==> config.mk <==
export PLATFORM = ihp-sg13g2
export DESIGN_NAME = mem_access_stage
export DESIGN_NICKNAME = d
export VERILOG_FILES = /design/src/rtl/mem_stage_pkg.sv /design/src/rtl/mem_timeout_counter.sv /design/src/rtl/mem_access_stage.sv
export SDC_FILE = /design/constraint.sdc
export NUM_CORES = 1
export LEC_CHECK = 0
export ABC_AREA = 1
export BUFFER_PORTS_ARGS = -buffer_cell sg13g2_buf_4
export CORE_MARGIN = 22
export CORE_UTILIZATION = 53
export DETAILED_ROUTE_END_ITERATION = 16
export GPL_ROUTABILITY_DRIVEN = 0
export PLACE_DENSITY = 0.83
export SYNTH_ARGS = -nofsm -noshare
export SYNTH_HDL_FRONTEND = slang
export SYNTH_SLANG_ARGS = --single-unit
==> constraint.sdc <==
create_clock -name clk -period 1.2 [get_ports clk]
set_clock_uncertainty 0.1 [all_clocks]
set_input_delay 0.06 -clock clk [delete_from_list [all_inputs] [get_ports clk]]
set_output_delay 0.06 -clock clk [all_outputs]
set_load 0.05 [all_outputs]
==> src/rtl/mem_stage_pkg.sv <==
// Shared types and constants for the MEM pipeline stage.
// Holds the FSM state encoding, alignment mask and default widths.
package mem_stage_pkg;

  typedef enum logic {
    IDLE   = 1'b0,
    ACCESS = 1'b1
  } state_t;

  localparam logic [1:0] MISALIGN_MASK = 2'b11;

  localparam int DEF_DATA_W  = 32;
  localparam int DEF_ADDR_W  = 10;
  localparam int DEF_TIMEOUT = 16;

endpackage

==> src/rtl/mem_timeout_counter.sv <==
// Saturating wait counter for outstanding memory accesses.
// expired is high while the count sits on the last permitted wait cycle.
module mem_timeout_counter
  import mem_stage_pkg::*;
#(
  parameter int TIMEOUT = DEF_TIMEOUT
) (
  input  logic clk,
  input  logic rst_n,
  input  logic clear,
  input  logic enable,
  output logic expired
);

  localparam int CW = $clog2(TIMEOUT + 1);
  localparam logic [CW-1:0] LAST = CW'(TIMEOUT - 1);

  logic [CW-1:0] count_q;

  assign expired = (count_q == LAST);

  // Holds at LAST instead of wrapping; the FSM leaves ACCESS on that cycle anyway.
  always_ff @(posedge clk) begin
    if (!rst_n) begin
      count_q <= '0;
    end else if (clear) begin
      count_q <= '0;
    end else if (enable && !expired) begin
      count_q <= count_q + 1'b1;
    end
  end

endmodule

==> src/rtl/mem_access_stage.sv <==
// MEM pipeline stage: word load/store over a req/ack data-memory port,
// with pass-through of ALU results, misalignment and timeout reporting.
module mem_access_stage
  import mem_stage_pkg::*;
#(
  parameter int DATA_W  = DEF_DATA_W,
  parameter int ADDR_W  = DEF_ADDR_W,
  parameter int TIMEOUT = DEF_TIMEOUT
) (
  input  logic              clk,
  input  logic              rst_n,
  input  logic              ex_valid,
  input  logic              SelectMem,
  input  logic              WE,
  input  logic [DATA_W-1:0] ALURESULT,
  input  logic [DATA_W-1:0] Data2,
  output logic              stall,
  output logic              mem_req,
  output logic              mem_we,
  output logic [ADDR_W-1:0] mem_addr,
  output logic [DATA_W-1:0] mem_wdata,
  input  logic [DATA_W-1:0] mem_rdata,
  input  logic              mem_ack,
  output logic              wb_valid,
  output logic [DATA_W-1:0] Data5,
  output logic              misalign,
  output logic              bus_err
);

  state_t            state_q;
  logic [DATA_W-1:0] alu_q;
  logic              aligned;
  logic              start_mem;
  logic              waiting;
  logic              expired;

  assign aligned   = ((ALURESULT[1:0] & MISALIGN_MASK) == 2'b00);
  assign start_mem = (state_q == IDLE) && ex_valid && SelectMem && aligned;
  assign waiting   = (state_q == ACCESS) && !mem_ack;
  // Gated by reset so the stage reports no stall while held in reset.
  assign stall     = rst_n && (start_mem || waiting);

  mem_timeout_counter #(
    .TIMEOUT (TIMEOUT)
  ) u_timeout (
    .clk     (clk),
    .rst_n   (rst_n),
    .clear   (start_mem),
    .enable  (waiting),
    .expired (expired)
  );

  always_ff @(posedge clk) begin
    if (!rst_n) begin
      state_q   <= IDLE;
      mem_req   <= 1'b0;
      mem_we    <= 1'b0;
      mem_addr  <= '0;
      mem_wdata <= '0;
      alu_q     <= '0;
      wb_valid  <= 1'b0;
      Data5     <= '0;
      misalign  <= 1'b0;
      bus_err   <= 1'b0;
    end else begin
      wb_valid <= 1'b0;
      misalign <= 1'b0;
      bus_err  <= 1'b0;
      case (state_q)
        IDLE: begin
          if (ex_valid) begin
            if (!SelectMem) begin
              wb_valid <= 1'b1;
              Data5    <= ALURESULT;
            end else if (!aligned) begin
              misalign <= 1'b1;
            end else begin
              mem_req   <= 1'b1;
              mem_we    <= WE;
              mem_addr  <= ALURESULT[ADDR_W+1:2];
              mem_wdata <= Data2;
              alu_q     <= ALURESULT;
              state_q   <= ACCESS;
            end
          end
        end
        ACCESS: begin
          // Ack is checked first so a completion on the last wait cycle beats the timeout.
          if (mem_ack) begin
            mem_req  <= 1'b0;
            mem_we   <= 1'b0;
            wb_valid <= 1'b1;
            Data5    <= mem_we ? alu_q : mem_rdata;
            state_q  <= IDLE;
          end else if (expired) begin
            mem_req <= 1'b0;
            mem_we  <= 1'b0;
            bus_err <= 1'b1;
            state_q <= IDLE;
          end
        end
        default: state_q <= IDLE;
      endcase
    end
  end

endmodule
==> results of run 1 <==
## metal layers
metal | GRT usage (%) | up-vias | share of wire, %
Metal1 | - | 2882 | -
Metal2 | 31.68 | 2648 | 53
Metal3 | 16.48 | 274 | 40
Metal4 | 0.7282 | 0 | 6.4
Metal5 | 0 | - | 0
## registers in the layout, summed over array words and instances, names as in the netlist
name and flops:
Data5 32, alu_q 23, bus_err 1, mem_addr 9
mem_req 1, mem_wdata 32, mem_we 1, misalign 1
state_q 1, u_timeout.count_q 5, wb_valid 1
## final timing paths
kind	to	cells after the start	slack, ns
setup / recovery	mem_addr[6]	8	-0.02
hold / removal	state_q	7	0.005
setup reg to reg	mem_addr[6]	8	-0.02
hold reg to reg	alu_q[0]	2	0.19
## Yosys cell counts (all sizes together)
cell type	instances	area, sq um
nor2b	2	18.14
nor4	1	10.89
o21ai	129	1170
nor2	76	562.5
nor3	5	52.62
dfrbpq	107	5242
inv	111	618.7
nand3b	1	12.70
nand2b	33	299.4
nand3	3	27.22
buf	49	651.4
a21oi	35	317.5
nand2	112	816.5
tiehi	1	7.258
## stage by stage
step / setup slack, ns / instance area [sq um] / power (mW) / cells
after floorplan: 0.1169 / 10580 / 5.548 / 771
after global placement: -0.004781 / 13170 / 5.937 / 966
after detailed placement: -0.03974 / 13180 / 5.958 / 967
after CTS: -0.02734 / 15220 / 8.021 / 1088
after global routing: -0.08967 / 15550 / 8.293 / 1097
final: -0.01691 / 15550 / 8.062 / 1097
## area by class of cell
class / instances / area share (%)
multi-input cells: 397 / 21.23
repair buffers: 353 / 33.32
flip-flops and latches: 107 / 33.73
clock buffers: 17 / 2.521
tie cells: 107 / 4.995
inverters: 111 / 4.038
clock inverters: 5 / 0.1750
## kinds of logic (layout without fill, tap and decap cells)
kind of cell | count (synthesis) | count (layout)
AO/OA/AOI/OAI | 164 | 164
flip-flops | 107 | 107
other | 1 | 107
AND/OR/NAND/NOR | 233 | 233
buffers and inverters | 160 | 486
## critical path, cell delays in order, from the launching register on
cell,delay (ns)
dfrbpq_2,0.20
buf_2,0.08
nor3_2,0.12
buf_2,0.13
nand2_2,0.09
buf_8,0.11
buf_1,0.07
buf_1,0.08
o21ai_1,0.09
## power groups by stage
stage | Clock [mW] | Sequential (mW) | Combinational, mW
final | 1.89 | 5.03 | 1.15
after global routing | 2.04 | 5.03 | 1.22
after CTS | 1.91 | 5.02 | 1.09
after detailed placement | 0 | 5.08 | 0.879
after global placement | 0 | 5.08 | 0.861
after floorplan | 0 | 5.22 | 0.323
## repair_timing
item / CTS / global route
hold endpoints to repair: 102 / 3
setup endpoints to repair: 15 / 88
pin swaps: 3 / 7
hold buffers: 96 / 2
setup buffers: 4 / 7
resized for setup: 10 / 43
gates cloned: 0 / 0
==> impl_metrics.ini, run 1 <==
[power_and_ir_drop]
power_switching_mw = 1.484
p_comb_share_pct = 14.3
switching_share_pct = 18.41
power.density_nw_per_um2 = 518.6
p_int_mw = 6.578
p_clk_share_pct = 23.4
pwr-share-seq_pct = 62.3
leakagePower_nw = 317.2
ir_worst_vdd_mv = 13.31

[clock_tree]
cts_max_level = 4
cts_tree = done
cts.clk_slew.worst_paths_ns = 0.04
cts_buffers = 17
worstSkewPairLatency_ns = 0.34
cts_root_buf = buf_4
clockBufferDepth = 2
cts_sinks = 107

[grt]
antenna_found_initial = 0
track_usage_pct = 11.74
grt.overflow.total = 0
grt_pass1_wl_um = 43000
grt_pass1_vias = 5773
grt_max_degree = 17

[route]
antenna_left = 0
drtPass1Iterations = 5
wl_metal3_um = 11620
drc = 0
wl_metal4_um = 1846
dr_total_vias = 5804
routed_wl_um = 28860
vias_per_cell = 5.291
first_iter_violations = 334
routedWlPerCell_um = 26.31
wl_metal2_um = 15400

[synthesis]
ys_seq_area_share_pct = 53.45
syn_area_per_cell_sq_um = 14.75
synth_xor_area_share_pct = 0
synth-simple-area-share_pct = 18.35
synthMuxAreaShare_pct = 0
postSynthCellCount = 665
ys_ff_latch = 107
synth_compound_area_share_pct = 15.17
netlist_area_sq_um = 9807
yosys.cell_types.count = 22
synth-warning-count = 1
synth_comb_area_leader = simple AND/OR/NAND/NOR gates

[critical_path]
crit_fanout = 6
r2r_start = state_q
worstPathRequired_ns = 1.30
timing.critical_path.from = state_q
arrival_ns = 1.32
critical_path.startpoint_type = flop
end_kind = flop
timing_worst_setup_path_type = reg -> reg

[floorplan]
die_w_um = 180.0
dieArea_sq_um = 32410
io_pins = 182
fp-row-count = 35
initial_core_util_pct = 54.57
tapcell.inserted = 0
dieHeight_um = 180.0
coreArea_sq_um = 17970

[sta]
finalWorstSetupSlack_ns = -0.01691
fin_tns_setup_ns = -0.03531
hold_viol_final = 0
worst_pin_slew_ns = 0.2226
fin_crit_ns = 1.217
setup_viol = 4
drv_fanout = 1
period_share_pct = 101.4
slew_viol_final = 0
whs_ns = 0.004601
max_slew_margin_pct = 91.12
clock.fmax_mhz = 821.8
rsz0062_at_grt = yes

[cells_and_area]
num-fill-cells = 563
diodes = 0
nNetsFinal = 1196
seqCellArea_sq_um = 5244
final_core_util_pct = 86.51
final_common_cell = buf_4
multi_input_area_sq_um = 3300
drive_gt1_share_pct = 23.34
final_cell_mix = buf_4, o21ai_1, nand2_1, inv_1, tiehi
area_delta_synth_final_pct = 58.54

[job]
max-cap-violations = 0

[outcome]
outcome = complete, but fails checks
violations = max-fanout violations, negative setup slack

[place]
io_buffer_count = 181
dpl.hpwl_um = 19860

[worst_hold_path]
min_from = ALURESULT[1]
hold_class = in -> reg
(Power assumes the default switching activity.)
==> run 2, diff against run 1 <==
- CORE_UTILIZATION: 53 -> 57
- PLACE_DENSITY: 0.83 -> 0.88
- clock period: 1.2 -> 1.45 ns (I/O delays scaled with it)
==> run 2 against run 1 <==
Net effect:
- the run ends with max-fanout violations unresolved
- critical endpoint is now state_q
- combinational power decreased by 20%
- via count increased by 5.2%
- cell count decreased by 1.5%
- wire length increased by 7.4%
- maximum frequency decreased by 14%
- critical path depth decreased by 2
- flip-flop and latch count unchanged
==> impl_metrics.ini, run 2 (synthesized netlist as in run 1, its figures left out) <==
[sta]
hold_viol_final = 0
setup_viol = 0
slew_viol_final = 0
whs_ns = 0.02785
worst_pin_slew_ns = 0.2543
clock.fmax_mhz = 709.8
rsz0062_at_grt = yes
fin_crit_ns = 1.409
period_share_pct = 97.16
drv_fanout = 1
max_slew_margin_pct = 89.86
finalWorstSetupSlack_ns = 0.04122
fin_tns_setup_ns = 0

[critical_path]
crit_path_top_delay_cell = dlygate4sd3_1
timing_worst_setup_path_type = reg -> reg
worstPathRequired_ns = 1.56
arrival_ns = 1.52
critPathTopFamily = buffers and inverters
path_cells = inv_4 -> buf_2 -> nor2_2 -> nand2_1 -> a21oi_1 -> dlygate4sd3_1
end_kind = flop
crit_fanout = 7
timing.critical_path.from = state_q
critical_path.startpoint_type = flop
cp_slowest_stage_delay_ns = 0.38
r2r_start = state_q
crit_buf_inv = 3

[clock_tree]
worstSkewPairLatency_ns = 0.34
cts_max_level = 4
cts_root_buf = buf_4
cts_sinks = 107
clockBufferDepth = 2
cts_tree = done
cts_buffers = 17
cts.clk_slew.worst_paths_ns = 0.04

[floorplan]
coreArea_sq_um = 16840
io_pins = 182
initial_core_util_pct = 58.23
fp-row-count = 34
die_w_um = 175.2
tapcell.inserted = 0
dieHeight_um = 175.2
dieArea_sq_um = 30680

[route]
antenna_left = 0
dr_total_vias = 6107
routed_wl_um = 30990
routedWlPerCell_um = 28.67
drtPass1Iterations = 4
drc = 0
vias_per_cell = 5.649
first_iter_violations = 601

[cells_and_area]
final_cell_mix = buf_4, o21ai_1, nand2_1, inv_1, tiehi
nNetsFinal = 1180
diodes = 0
num-fill-cells = 474
final_core_util_pct = 88.98
seqCellArea_sq_um = 5244
reg.largest.list = Data5: 32 flops, mem_wdata: 32 flops, alu_q: 23 flops
final_common_cell = buf_4
multi_input_area_sq_um = 3288
area_delta_synth_final_pct = 52.80
drive_gt1_share_pct = 20.07

[job]
max-cap-violations = 0

[outcome]
violations = max-fanout violations
outcome = complete, but fails checks

[grt]
grt.overflow.total = 0
track_usage_pct = 13.68
grt_pass1_vias = 6085
grt_pass1_wl_um = 46760
grt_max_degree = 17
antenna_found_initial = 0

[power_and_ir_drop]
p_int_mw = 5.397
p_comb_share_pct = 13.7
leakagePower_nw = 277.4
ir_worst_vdd_mv = 9.796
p_clk_share_pct = 24.1
p_total_mw = 6.693
switching_share_pct = 19.36
power_switching_mw = 1.296
power.density_nw_per_um2 = 446.6
pwr-share-seq_pct = 62.2

[place]
dpl.hpwl_um = 19680
io_buffer_count = 181
place_ws_ns = 0.1346

[worst_hold_path]
min_from = mem_rdata[17]
hold_class = in -> reg
## run 2: changes by cell type in the layout (fill, tap and decap cells not counted), moves of 2 or more
| cell | previous run | this run |
|---|---|---|
| buf_1 | 32 | 56 |
| buf_16 | 2 | 0 |
| buf_2 | 16 | 5 |
| buf_4 | 191 | 183 |
| buf_8 | 31 | 17 |
| dlygate4sd3_1 | 98 | 93 |
| nand2_1 | 109 | 111 |
| nand2_2 | 3 | 1 |
## run 2: per-layer routing
| layer | up-vias | wire, um | share of wire [%] | GRT usage (%) |
|---|---|---|---|---|
| Metal1 | 2855 | - | - | - |
| Metal2 | 2887 | 16740 | 54 | 38.88 |
| Metal3 | 361 | 11640 | 38 | 17.56 |
| Metal4 | 4 | 2577 | 8.3 | 1.022 |
| Metal5 | - | 31 | 0.10 | 0 |
## run 2: power groups by stage
stage	Clock (mW)	Sequential [mW]	Combinational [mW]
CTS	1.58	4.16	0.868
global placement	0	4.20	0.692
detailed placement	0	4.20	0.709
global route	1.72	4.17	0.972
floorplan	0	4.32	0.267
finish	1.62	4.16	0.915
## run 2: worst paths after layout
check,end,slack (ns),cells past startpoint
hold reg to reg,alu_q[0],0.18,2
hold / removal,Data5[17],0.03,6
setup reg to reg,state_q,0.04,6
setup / recovery,state_q,0.04,6
## run 2: timing repair
action                     in CTS  in global routing
hold endpoints to repair      106                  0
gates resized for setup         0                  4
setup endpoints to repair       0                  6
setup buffers                   0                  1
hold buffers                   93                  0
## run 2: through the flow
stage	instance area (sq um)	cells
floorplan	10580	771
global placement	13020	965
detailed placement	13020	965
CTS	14960	1080
global route	14990	1081
finish	14990	1081
## run 2: cell type report
cell class	instances	share of cell area, %
Multi-Input combinational cell	397	21.94
Clock inverter	5	0.1816
Sequential cell	107	34.99
Clock buffer	17	2.615
Inverter	111	4.153
Tie cell	107	5.182
Timing Repair Buffer	337	30.94
## run 2: worst reg2reg max path, stage delays in order (launching register included)
cell and delay (ns):
dfrbpq_2 0.23, inv_4 0.05, buf_2 0.12, nor2_2 0.16
nand2_1 0.16, a21oi_1 0.09, dlygate4sd3_1 0.38
==> run 3, diff against run 2 <==
- CORE_UTILIZATION: 57 -> 58
- CTS_BUF_LIST: not set -> sg13g2_buf_2
- PLACE_DENSITY: 0.88 -> 0.9
==> run 3 against run 2 <==
Net effect:
- the flow still finishes with violations (max-fanout violations)
- register-to-register slack gained 0.06 ns
- sequential share of layout area rose by 0.10 points
- critical path depth rose by 3
- global-route usage barely moved
- maximum frequency grew 1.7%
- wire length shrank 1.6%
- sequential power decreased by 1%
- power down 11%
- clock-buffer cell count unchanged
- critical endpoint is now mem_addr[5]
==> impl_metrics.ini, run 3 (synthesized netlist as in run 1, its figures left out) <==
[route]
routedWlPerCell_um = 28.07
antenna_left = 0
drtPass1Iterations = 5
dr_total_vias = 6159
drc = 0
routed_wl_um = 30510
first_iter_violations = 493
vias_per_cell = 5.666

[cells_and_area]
drive_gt1_share_pct = 20.61
diodes = 0
nNetsFinal = 1186
reg.largest.list = Data5: 32 flops, mem_wdata: 32 flops, alu_q: 23 flops
num-fill-cells = 441
final_common_cell = buf_4
area_delta_synth_final_pct = 52.36
final_cell_mix = buf_4, o21ai_1, nand2_1, inv_1, tiehi

[critical_path]
crit_path_top_delay_cell = dlygate4sd3_1
worstPathRequired_ns = 1.59
crit_fanout = 7
critical_path.startpoint_type = input port
end_kind = flop
timing_worst_setup_path_type = in -> reg
r2r_cells = 6
reg2reg_slack_ns = 0.10
arrival_ns = 1.53
cp_slowest_stage_delay_ns = 0.39
path_cells = dlygate4sd3_1 -> buf_4 -> nor2_2 -> inv_2 -> nor3_2 -> nand2_1 -> buf_2 -> o21ai_1 -> dlygate4sd3_1
crit_top_cell = dlygate4sd3_1

[sta]
rsz0062_at_grt = no
period_share_pct = 95.53
slew_viol_final = 0
max_slew_margin_pct = 90.97
hold_viol_final = 0
worst_pin_slew_ns = 0.2264
fin_crit_ns = 1.385
fin_tns_setup_ns = 0
finalWorstSetupSlack_ns = 0.06475
drv_fanout = 1
clock.fmax_mhz = 721.9
setup_viol = 0

[clock_tree]
cts_buffers = 17
clockBufferDepth = 2
cts_tree = done
postCtsSetupBuffers = 0
worstSkewPairLatency_ns = 0.35
cts.clk_slew.worst_paths_ns = 0.10
cts_root_buf = buf_2
cts_sinks = 107
cts_max_level = 4

[place]
io_buffer_count = 181
place_ws_ns = 0.2391
dpl.hpwl_um = 19700

[outcome]
outcome = complete, but fails checks
violations = max-fanout violations

[worst_hold_path]
hold_class = in -> reg
hold_depth = 6

[power_and_ir_drop]
ir_worst_vdd_mv = 7.976
power.density_nw_per_um2 = 397.1
leakagePower_nw = 269.9

[grt]
track_usage_pct = 13.70
grt_max_degree = 17
grt_pass1_wl_um = 46550
antenna_found_initial = 0
grt_pass1_vias = 6048
grt.overflow.total = 0

[job]
max-cap-violations = 0

[floorplan]
dieArea_sq_um = 30290
dieHeight_um = 174.0
coreArea_sq_um = 16660
io_pins = 182
die_w_um = 174.0
tapcell.inserted = 0
fp-row-count = 34
initial_core_util_pct = 58.88
[run 3: repair_timing]
item,4_1_cts,5_1_grt
endpoints found under the setup margin,1,4
endpoints found under the hold margin,106,0
gates resized for setup,1,6
gates cloned,0,0
hold buffers,104,0
[run 3: report_power, final]
part / total [mW] / internal, mW / switching, mW
logic: 0.935 / 0.457 / 0.478
clock network: 0.889 / 0.241 / 0.647
registers: 4.11 / 4.06 / 0.0484
[run 3: critical path, delay by kind of cell]
family	cells	cell delay, ns
compound gates	1	0.10
buf+inv	5	1.04
simple gates	3	0.31
[run 3: metal layers]
layer / routed length, um / global-route usage [%] / share of wire, %
Metal3: 11440 / 17.72 / 37
Metal2: 16440 / 38.74 / 54
Metal5: 2 / 0 / 0.0066
Metal4: 2636 / 1.103 / 8.6
[run 3: final cells by class]
class	instances	area [sq um]	share of cell area, %
sequential	107	5244	35.09
timing repair buffer	343	4828	32.31
multi-input combinational	397	3293	22.04
tie	107	776.6	5.197
inverter	111	618.7	4.141
clock buffer	17	154.2	1.032
clock inverter	5	27.22	0.1821
[run 3: path summary, 6_finish.rpt]
| path | start | to |
|---|---|---|
| max | ALURESULT[0] | mem_addr[5] |
| max reg2reg | state_q | state_q |
| min | mem_rdata[6] | Data5[6] |
| min reg2reg | alu_q[22] | alu_q[22] |
[run 3: per-stage QoR]
stage                     total power, mW  utilization, %  hold WS (ns)  area [sq um]  std cells
after floorplan                     4.591               -       0.07736         10580        771
after global placement              4.892           78.28        0.1468         13040        961
after global routing                6.097           89.71      0.003293         14940       1087
after CTS                           5.861           89.58      0.006108         14920       1087
final                               5.933           89.71       0.01787         14940       1087
after detailed placement            4.912           78.28        0.1498         13040        961
